$ cat config.mk
export PLATFORM = asap7
export DESIGN_NAME = apb_bridge_gen
export DESIGN_NICKNAME = d
export VERILOG_FILES = /design/src/rtl/apb_bridge_gen.sv
export SDC_FILE = /design/constraint.sdc
export NUM_CORES = 1
export LEC_CHECK = 0
export BUFFER_PORTS_ARGS = -buffer_cell BUFx4_ASAP7_75t_R
export CAP_MARGIN = 30
export CORE_AREA = 0.5 0.5 19.6 19.8
export CORNER = WC
export CTS_CLUSTER_DIAMETER = 8
export DETAILED_ROUTE_END_ITERATION = 12
export DIE_AREA = 0 0 20.1 20.3
export PLACE_DENSITY = 0.65
export SYNTH_ARGS = -nofsm -noshare
export SYNTH_HDL_FRONTEND = slang
export SYNTH_SLANG_ARGS = --single-unit
$ cat constraint.sdc
# times in ps, capacitances in fF
create_clock -name hclk -period 710 [get_ports hclk]
set_input_delay 35.5 -clock hclk [delete_from_list [all_inputs] [get_ports hclk]]
set_output_delay 35.5 -clock hclk [all_outputs]
set_load 1 [all_outputs]
$ cat src/rtl/apb_bridge_gen.sv
// rtl/apb_bridge_gen.sv - AHB-Lite to APB bridge with decode, error response and pready timeout
module apb_bridge_gen #(
  parameter int                NUM_SLV   = 12,
  parameter int                ADDR_W    = 32,
  parameter int                DATA_W    = 32,
  parameter int                SLV_BITS  = 12,
  parameter logic [ADDR_W-1:0] BASE_ADDR = 32'h4000_0000,
  parameter int                TIMEOUT   = 256
) (
  input  logic                      hclk,
  input  logic                      hreset,
  input  logic                      hsel,
  input  logic [ADDR_W-1:0]         haddr,
  input  logic [1:0]                htrans,
  input  logic                      hwrite,
  input  logic                      hready,
  input  logic [DATA_W-1:0]         hwdata,
  output logic [DATA_W-1:0]         hrdata,
  output logic                      hreadyout,
  output logic                      hresp,
  output logic [NUM_SLV-1:0]        psel,
  output logic [ADDR_W-1:0]         paddr,
  output logic                      penable,
  output logic                      pwrite,
  output logic [DATA_W-1:0]         pwdata,
  input  logic [NUM_SLV*DATA_W-1:0] prdata,
  input  logic [NUM_SLV-1:0]        pready,
  input  logic [NUM_SLV-1:0]        pslverr
);

  localparam int IDX_W   = (NUM_SLV > 1) ? $clog2(NUM_SLV) : 1;
  localparam int CNT_W   = (TIMEOUT > 0) ? $clog2(TIMEOUT + 1) : 1;
  localparam int TOP_LSB = SLV_BITS + IDX_W;
  localparam logic [CNT_W-1:0] TO_LAST = CNT_W'((TIMEOUT > 0) ? TIMEOUT - 1 : 0);
  localparam logic [CNT_W-1:0] CNT_MAX = {CNT_W{1'b1}};

  typedef enum logic [2:0] {
    S_IDLE,
    S_SETUP,
    S_ACCESS,
    S_ERR1,
    S_ERR2
  } state_t;

  state_t             state, state_nxt;
  logic [IDX_W-1:0]   idx_q;
  logic [CNT_W-1:0]   cnt_q;
  logic [ADDR_W-1:0]  paddr_q;
  logic               pwrite_q;
  logic [DATA_W-1:0]  pwdata_q;

  logic               xfer_valid;
  logic               addr_hit;
  logic [IDX_W-1:0]   h_idx;
  logic               load;
  logic               sel_active;
  logic               pready_sel;
  logic               pslverr_sel;
  logic [DATA_W-1:0]  prdata_sel;
  logic               to_hit;

  // Only NONSEQ/SEQ transfers on a selected, ready bus are accepted
  assign xfer_valid = hsel & hready & ((htrans == 2'b10) | (htrans == 2'b11));
  assign h_idx      = haddr[SLV_BITS +: IDX_W];
  assign addr_hit   = (haddr[ADDR_W-1:TOP_LSB] == BASE_ADDR[ADDR_W-1:TOP_LSB]) &&
                      ({1'b0, h_idx} < (IDX_W+1)'(NUM_SLV));
  assign to_hit     = (TIMEOUT != 0) && (cnt_q == TO_LAST);

  assign paddr  = paddr_q;
  assign pwrite = pwrite_q;

  // Fan out the select and pick the addressed slave's return signals
  always_comb begin
    psel        = '0;
    pready_sel  = 1'b0;
    pslverr_sel = 1'b0;
    prdata_sel  = '0;
    for (int i = 0; i < NUM_SLV; i++) begin
      if (idx_q == IDX_W'(i)) begin
        psel[i]     = sel_active;
        pready_sel  = pready[i];
        pslverr_sel = pslverr[i];
        prdata_sel  = prdata[i*DATA_W +: DATA_W];
      end
    end
  end

  // Next-state and AHB/APB output decode
  always_comb begin
    state_nxt  = state;
    hreadyout  = 1'b1;
    hresp      = 1'b0;
    hrdata     = '0;
    sel_active = 1'b0;
    penable    = 1'b0;
    pwdata     = '0;
    load       = 1'b0;
    case (state)
      S_IDLE: begin
        if (xfer_valid) begin
          load      = 1'b1;
          state_nxt = addr_hit ? S_SETUP : S_ERR1;
        end
      end
      S_SETUP: begin
        sel_active = 1'b1;
        hreadyout  = 1'b0;
        pwdata     = pwrite_q ? hwdata : '0;
        state_nxt  = S_ACCESS;
      end
      S_ACCESS: begin
        sel_active = 1'b1;
        penable    = 1'b1;
        pwdata     = pwrite_q ? pwdata_q : '0;
        if (pready_sel) begin
          if (pslverr_sel) begin
            hreadyout = 1'b0;
            state_nxt = S_ERR1;
          end else begin
            hreadyout = 1'b1;
            if (!pwrite_q) hrdata = prdata_sel;
            if (xfer_valid) begin
              load      = 1'b1;
              state_nxt = addr_hit ? S_SETUP : S_ERR1;
            end else begin
              state_nxt = S_IDLE;
            end
          end
        end else begin
          hreadyout = 1'b0;
          if (to_hit) state_nxt = S_ERR1;
        end
      end
      S_ERR1: begin
        hresp     = 1'b1;
        hreadyout = 1'b0;
        state_nxt = S_ERR2;
      end
      S_ERR2: begin
        hresp = 1'b1;
        if (xfer_valid) begin
          load      = 1'b1;
          state_nxt = addr_hit ? S_SETUP : S_ERR1;
        end else begin
          state_nxt = S_IDLE;
        end
      end
      default: state_nxt = S_IDLE;
    endcase
  end

  // State register
  always_ff @(posedge hclk) begin
    if (hreset) state <= S_IDLE;
    else        state <= state_nxt;
  end

  // Address-phase capture, write data hold and ACCESS wait counter
  always_ff @(posedge hclk) begin
    if (hreset) begin
      paddr_q  <= '0;
      pwrite_q <= 1'b0;
      idx_q    <= '0;
      pwdata_q <= '0;
      cnt_q    <= '0;
    end else begin
      if (load) begin
        paddr_q  <= haddr;
        pwrite_q <= hwrite;
        idx_q    <= h_idx;
      end
      if (state == S_SETUP) begin
        pwdata_q <= hwdata;
        cnt_q    <= '0;
      end else if (state == S_ACCESS && !pready_sel && cnt_q != CNT_MAX) begin
        cnt_q <= cnt_q + CNT_W'(1);
      end
    end
  end

endmodule
# [Word-level counts from Yosys, hierarchy flattened]
# Index checks and enable logic that the tools add are counted.
[totals] rom_bits=0 ramBits=0 latchBits=0 mem_count=0 inputBits=479 regBits=81 wordCells=117 out_inout_bits=112
[classes] n_lt_le_gt_ge=1 n_eq_ne=22 n_reduce_logical=12 n_div=0 n_addsub=1 n_bitwise=3 shifts=0 multipliers=0 muxes=72
[ops] cell="32-bit two-way mux" count=18
[ops] cell="32-bit one-hot mux with 2 select lines" count=1
[ops] cell="1-bit two-way mux" count=44
[ops] cell="16-bit by 15-bit == test with 1-bit output (second input constant)" count=1
[ops] cell="4-bit by 3-bit == test with 1-bit output (second input constant)" count=4
[ops] cell="4-bit == test (second input constant)" count=4
[ops] cell="3-bit one-hot mux with 5 select lines" count=1
[ops] cell="2-bit OR reduction" count=5
[ops] cell="9-bit by 1-bit adder with 9-bit output (second input constant)" count=1
[ops] cell="9-bit by 8-bit == test with 1-bit output (second input constant)" count=1
[ops] cell="3-bit two-way mux" count=3
[ops] cell="9-bit inequality test (second input constant)" count=1
[ops] cell="4-bit by 2-bit == test with 1-bit output (second input constant)" count=2
[ops] cell="3-bit by 2-bit == test with 1-bit output (second input constant)" count=2
[ops] cell="2-bit two-way mux" count=3
[ops] cell="2-bit == test (second input constant)" count=2
[ops] cell="4-bit by 1-bit == test with 1-bit output (second input constant)" count=1
[ops] cell="4-bit logical NOT" count=1
[ops] cell="4-bit < comparator (second input constant)" count=1
[ops] cell="1-bit one-hot mux with 2 select lines" count=2
[ops] cell="3-bit by 1-bit == test with 1-bit output (second input constant)" count=1
[ops] cell="3-bit == test (second input constant)" count=1
[ops] cell="1-bit logical AND" count=3
[ops] cell="3-bit logical NOT" count=1
[ops] cell="6 further kinds" count=7

# [Logic depth before layout (Yosys ltp)]
# Gate-level depths: netlist of run 1.
[depth] depth_word=17 depth_mapped=12 mapped_depth_nobuf=7

# [Worst setup path after synthesis of run 1]
# OpenSTA, ideal clock, no wires.
[synth_path] path_type="flip-flop to output port" start="register idx_q[1]" end="output port hrdata[0]" setup_slack_ps=167.8 path_buffers=1 required_time_ps=674.5 stages_incl_launch_ff=9 arrival_ps=506.7 cell_sequence="DFFHQNx1 AND2x4 AND3x2 AO222x2 OR5x1 AOI22x1 AND3x1 BUFx2 OA21x2"
[synth_via] elab_chain_cells=17 elab_cells_between_ends=52 classes_between="eq/ne: 11; mux: 40; reduce/logical: 1"
[synth_lines] element="start, declared" line_no="46" rtl="logic [IDX_W-1:0] idx_q;"
[synth_lines] element="start signal, assigned" line_no="170" rtl="idx_q <= h_idx;"
[synth_lines] element="4-bit logical NOT" line_no="79" rtl="if (idx_q == IDX_W'(i)) begin"
[synth_lines] element="32-bit two-way mux (12 in series)" line_no="79"
[synth_lines] element="32-bit two-way mux" line_no="121" rtl="if (!pwrite_q) hrdata = prdata_sel;"
[synth_lines] element="32-bit two-way mux" line_no="116" rtl="if (pslverr_sel) begin"
[synth_lines] element="32-bit two-way mux (*)" line_no="115" rtl="if (pready_sel) begin"
[synth_lines] element="32-bit two-way mux (*)" line_no="98" rtl="case (state)"
[synth_lines] element="end, declared" line_no="18" rtl="output logic [DATA_W-1:0] hrdata,"
# Mark *: on every way between the ends. The rest lies on a longest branch, timed or not.

# [Final worst setup path of run 1]
[layout_path] start="register idx_q[0]" end="output port hrdata[17]"
# Same word-level chain as after synthesis.

==> metrics.cfg, run 1 <==
[floorplanning]
start_util_pct=31.9
num_io_pins=591
die_x_um=20.1
dieArea_um2=408
rows=71
core_area_um2=364
die_y_um=20.3

[sta]
setup_ws_ps=12.6
worst_pin_slew_ps=212
hold_viol_final=0
report.final.slew_viol_count=0
holdWs_ps=9.77
rsz0062_at_grt=true
relSlewSlack_pct=33.7
fin_crit_sh_pct=98.2
fmaxAchievable_ghz=1.43
min_period_ps=697
finalSetupViolations=0
finalSetupTns_ps=0
clock_skew_ps=6.14

[placed_design]
port-buffer-count=589
place_congestion=0.658
hpwl_um=4350
dp_slack_ps=23.4

[synthesis]
syn_avg_cell_area_um2=0.116
synth_top_area_share_pct=19.3
ys_seq_elements=77
syn-num-nets=1479
synth_cell_types=33
yosysSeqAreaShare_pct=19.3
yosys.area.top_type=DFFHQNx1
ys_warn_count=1
synth.area.top_cells=DFFHQNx1 19%, OA21x2 11%, AND2x2 8.2%
synthesis.area_um2=116
syn_inst=1000

[layout]
final_cell_mix=582 x BUFx4, 130 x OA21x2, 105 x AND2x2
final_common_cell=BUFx4
diodes=0
drive_above_1_share_pct=66.2
fillers=1921
area_delta_synth_final_pct=57.1
multi_input_area_um2=82.1
seqCellArea_um2=22.5
fin_nets=2056

[power_and_ir_drop]
power.leakage_nw=2830
p_per_area_nw_per_um2=3400
ir_drop_mv=1.36

[min_path]
hold_path_end=pwdata_q[11]
whs_path_depth=4
hp-class=input port to register
min-delay-start=hwdata[11]

[drt]
wl_m2_um=1780
dr_wl_m3_um=2270
wl_m4_um=813
drc=0
dr.pass1.iters=4
vias_per_cell=7.72
ant_nets=0
vias=13300
detail_route.wl_per_cell_um=3.13
finalWirelength_um=5390
drt-initial-drc-count=257

[critical_path]
crit_family=compound AO/OA/AOI/OAI gates
cp_cell_sequence=BUFx6f -> BUFx6f -> AND2x4 -> AO21x1 -> AO222x2 -> OR5x1 -> AOI22x1 -> AND3x4 -> BUFx12f -> OA21x2 -> BUFx4f
crit_required_ps=675
end_kind=primary output
r2r_slack_ps=57
cp.arrival_ps=662
crit_slowest_cell=DFFHQNx2
r2r-start=idx_q[2]
crit_fanout=16
critPathBufInv=4
worstSetupPathType=register to primary output
r2r_cells=11
max_stage_delay_ps=101
crit_top_cell=BUFx6f
start_kind=register
r2r-end=paddr[20]

[outcome]
outcome=complete, no violations

[clocking]
clock-root-buffer=BUFx4
path_clk_slew_ps=38
cts_buffer_depth=2
htreeDepth=3
numCtsBuffers=9
cts.sinks=77
clk_latency_ps=94
cts_tree=built

[global_route]
grt_pass1_vias=12385
grt.overflow.total=0
grt_pass1_wl_um=7470
track_usage_pct=15.1
grt_max_degree=66

[flow_run]
cap_violations=0

-- how the worst max path moves through the flow --
stage / depth (start not counted) / startpoint / to / slack (ps)
final: 11 / idx_q[0] / hrdata[17] / 13
after global placement: 10 / idx_q[0] / hrdata[19] / 30
after detailed placement: 10 / idx_q[0] / hrdata[17] / 23
after CTS: 10 / idx_q[0] / hrdata[5] / 0.8
after floorplan: 8 / idx_q[1] / hrdata[0] / 168
after global routing: 11 / idx_q[0] / hrdata[31] / -5
-- tightest hold or removal path, delay by kind of cell --
family	cells	cell delay, ps
simple gates	2	31
buf+inv	1	34
compound gates	1	28
-- power by group --
group          internal [mW]  switching, mW  leakage [nW]
Combinational          0.223          0.170          2590
Sequential             0.134         0.0133           202
Clock                 0.0409         0.0360          36.9
-- metal layers --
metal / global-route usage, % / part of all wire [%]
M2: 30.6 / 33
M3: 27.4 / 42
M4: 8.93 / 15
M5: 7.78 / 9.6
M6: 0 / 0
M7: 0 / 0.037
-- cells in the mapped netlist --
| master | count |
|---|---|
| AND2x2 | 109 |
| AND2x4 | 2 |
| AND3x1 | 25 |
| AND3x2 | 1 |
| AND4x1 | 4 |
| AO21x1 | 101 |
| AO221x1 | 46 |
| AO222x2 | 50 |
| AO22x1 | 25 |
| AO32x1 | 21 |
| AOI21x1 | 1 |
| AOI221x1 | 34 |
| AOI22x1 | 4 |
| BUFx12f | 3 |
| BUFx2 | 92 |
| BUFx3 | 9 |
| BUFx4f | 1 |
| BUFx6f | 5 |
| DFFHQNx1 | 77 |
| INVx1 | 73 |
| INVx2 | 2 |
| INVx4 | 2 |
| NAND2x1 | 40 |
| NOR2x1 | 69 |
| OA211x2 | 34 |
| OA21x2 | 130 |
| OA22x2 | 1 |
| OAI21x1 | 9 |
| OR2x2 | 10 |
| OR3x1 | 7 |
| OR4x1 | 9 |
| OR5x1 | 3 |
| XOR2x2 | 1 |
-- timing repair --
action,in CTS,in global routing
setup buffers,9,8
pin swaps,3,8
endpoints found under the hold margin,33,0
gates resized for setup,38,41
setup endpoints to repair,32,32
cloned,2,3
hold buffers,33,0
-- stage by stage --
| step | utilization, % | instances | instance area [um2] | power, mW |
|---|---|---|---|---|
| after floorplan | - | 1000 | 116 | 0.420 |
| after global placement | 47.7 | 1653 | 174 | 0.528 |
| after detailed placement | 47.7 | 1653 | 174 | 0.530 |
| after CTS | 49.5 | 1712 | 181 | 0.614 |
| after global routing | 50.1 | 1723 | 182 | 0.641 |
| final | 50.1 | 1723 | 182 | 0.620 |
-- final cells by class --
| class | count | share of cell area (%) |
|---|---|---|
| multi-input cells | 738 | 45.0 |
| clock inverters | 1 | 0.0559 |
| well taps | 142 | 2.27 |
| flip-flops and latches | 77 | 12.3 |
| repair inverters | 1 | 0.0480 |
| repair buffers | 673 | 37.3 |
| clock buffers | 14 | 1.05 |
| inverters | 77 | 1.96 |
-- cell families (layout without fill, tap and decap cells) --
| kind of cell | Yosys count | after routing | share of synthesized area, % |
|---|---|---|---|
| AO/OA/AOI/OAI | 456 | 456 | 48.3 |
| AND/OR/NAND/NOR | 279 | 281 | 21.4 |
| buffers and inverters | 187 | 766 | 10.9 |
| flip-flops | 77 | 77 | 19.3 |
| XOR/XNOR | 1 | 1 | 0.138 |
-- state kept, by name, summed over array words and instances, names as in the netlist --
register,count
paddr,29
pwdata_q,32
state,3
idx_q,3
cnt_q,9
pwrite,1
No activity file was read; power rests on OpenSTA's default activity.
==> run 2: changes to the inputs <==
--- a/config.mk
+++ b/config.mk
@@ -12,7 +12,10 @@
 export CTS_CLUSTER_DIAMETER = 8
 export DETAILED_ROUTE_END_ITERATION = 12
 export DIE_AREA = 0 0 20.1 20.3
+export GPL_ROUTABILITY_DRIVEN = 0
 export PLACE_DENSITY = 0.65
+export REMOVE_ABC_BUFFERS = 1
+export SKIP_CTS_REPAIR_TIMING = 1
 export SYNTH_ARGS = -nofsm -noshare
 export SYNTH_HDL_FRONTEND = slang
 export SYNTH_SLANG_ARGS = --single-unit
==> run 2 against run 1 <==
Effect of this change:
- wire length down 5.9%
- maximum frequency down 0.46%
- clock skew up 0.22 ps
- highest routed layer is now M6
- power down 0.22%
- critical endpoint is now hrdata[0]
- via count down 0.42%
==> metrics.cfg, run 2 (synthesis gave the netlist of run 1 again) <==
[placed_design]
port-buffer-count=589  ; unchanged
hpwl_um=4020  ; -7.5%
post-place-cells=1657  ; +0.24%

[global_route]
m2_usage_pct=31.3  ; +0.74 points
grt_pass1_vias=11835  ; -4.4%
use_m3_pct=22.7  ; -4.7 points
track_usage_pct=14.0  ; -1.1 points
grt_pass1_wl_um=7010  ; -6.2%
use_m4_pct=8.60  ; -0.33 points
grt.overflow.total=0  ; unchanged
grt_max_degree=65  ; -1.5%
busiest_layer=M2

[floorplanning]
core_area_um2=364  ; unchanged
rows=71  ; unchanged
start_util_pct=31.9  ; unchanged
die_y_um=20.3  ; unchanged
num_io_pins=591  ; unchanged
die_x_um=20.1  ; unchanged
dieArea_um2=408  ; unchanged

[critical_path]
critPathBufInv=4  ; unchanged
crit_fanout=32  ; +16
r2r-start=idx_q[0]
start_kind=register
end_kind=primary output
crit_start=idx_q[0]
crit_slowest_cell=DFFHQNx2
max_stage_delay_ps=91  ; -10 ps
cp_cell_sequence=BUFx6f -> INVx4 -> BUFx2 -> AO21x1 -> AO222x2 -> AO21x1 -> AO221x1 -> OA211x2 -> OA21x2 -> BUFx6f
crit_required_ps=675  ; about the same
cp.arrival_ps=665  ; +3 ps
worstSetupPathType=register to primary output
crit_family=compound AO/OA/AOI/OAI gates

[drt]
ant_nets=0  ; unchanged
dr.pass1.iters=4  ; unchanged
finalWirelength_um=5070  ; -5.9%
drt-initial-drc-count=366  ; +42%
drc=0  ; unchanged
detail_route.wl_per_cell_um=2.94  ; -6.0%
vias_per_cell=7.68  ; -0.48%
vias=13244  ; -0.42%

[power_and_ir_drop]
ir_drop_mv=1.75  ; +29%
p_seq_share_pct=23.6  ; about the same
p_switching_uw=218  ; -0.46%
power.leakage_nw=2910  ; +2.8%
total_power_uw=619  ; -0.22%
p_int_uw=398  ; -0.11%
p_comb_share_pct=64.7  ; +0.8 points
power.share.clock_pct=11.6  ; -0.8 points
switching_share_pct=35.3  ; -0.085 points
p_per_area_nw_per_um2=3370  ; -0.79%

[clocking]
clk_latency_ps=93  ; about the same
path_clk_slew_ps=38  ; about the same
htreeDepth=3  ; unchanged
numCtsBuffers=9  ; unchanged
cts_buffer_depth=2  ; unchanged
clock-root-buffer=BUFx4
cts_tree=built
cts.sinks=77  ; unchanged

[layout]
final_cell_mix=566 x BUFx4, 130 x OA21x2, 101 x AND2x2, 101 x AO21x1, 73 x INVx1
diodes=0  ; unchanged
regMostFlops=pwdata_q
final_common_cell=BUFx4
area_delta_synth_final_pct=58.0
largest_reg_flops=32  ; unchanged
fin_cells=1724  ; +0.058%
fin_nets=2057  ; +0.049%
drive_above_1_share_pct=66.1  ; -0.11 points

[min_path]
min-delay-start=hwdata[30]
hp-class=input port to register

[sta]
worst_pin_slew_ps=228  ; +16.1 ps
hold_viol_final=0  ; unchanged
fin_crit_sh_pct=98.7  ; +0.45 points
report.final.slew_viol_count=0  ; unchanged
fmaxAchievable_ghz=1.43  ; -0.46%
finalSetupViolations=0  ; unchanged
rsz0062_at_grt=true
clock_skew_ps=6.36  ; +0.217 ps
min_period_ps=701  ; +3.19 ps
relSlewSlack_pct=28.7  ; -5.0 points

[flow_run]
cap_violations=0  ; unchanged

[outcome]
outcome=complete, no violations

## run 2: power groups by stage
stage	Combinational, mW	Sequential [mW]	Clock, mW
floorplan	0.247	0.154	0
global placement	0.377	0.152	0
detailed placement	0.378	0.152	0
CTS	0.379	0.148	0.0732
global route	0.416	0.147	0.0762
finish	0.401	0.146	0.0721
## run 2: worst min-delay path, cell delays in order
cell	delay (ps)
BUFx4	34
NAND2x1	20
OA21x2	29
NOR2x1	11
## run 2: stage by stage
stage / instance area [um2] / setup WS (ps) / hold WS (ps) / setup TNS, ps / util [%]
6_report: 183 / 9.38 / 11.3 / 0 / 50.4
5_1_grt: 183 / -12.9 / 6.42 / -303 / 50.4
4_1_cts: 176 / -77.6 / -13.7 / -2341 / 48.4
3_5_place_dp: 174 / 30.0 / 91.9 / 0 / 47.9
3_3_place_gp: 174 / 33.8 / 91.7 / 0 / 47.9
2_1_floorplan: 107 / -269 / 30.4 / -17171 / -
## run 2: cell type report
type	instances	area, um2
Sequential cell	77	22.5
Timing Repair Buffer	677	69.5
Tap cell	142	4.14
Inverter	77	3.51
Clock buffer	13	1.75
Fill cell	1970	181
Multi-Input combinational cell	736	81.9
Clock inverter	2	0.146
## run 2: routing by layer
layer / wire length, um / vias to the layer above
M1: - / 4911
M2: 1800 / 6672
M3: 1990 / 1252
M4: 809 / 397
M5: 460 / 12
M6: 1 / 0
M7: 0 / -
## run 2: worst paths after layout
check        slack (ps)  cells past startpoint           end
max                   9                     10     hrdata[0]
max reg2reg          78                     10      paddr[4]
min reg2reg         100                      2   pwdata_q[1]
min                  11                      4  pwdata_q[30]
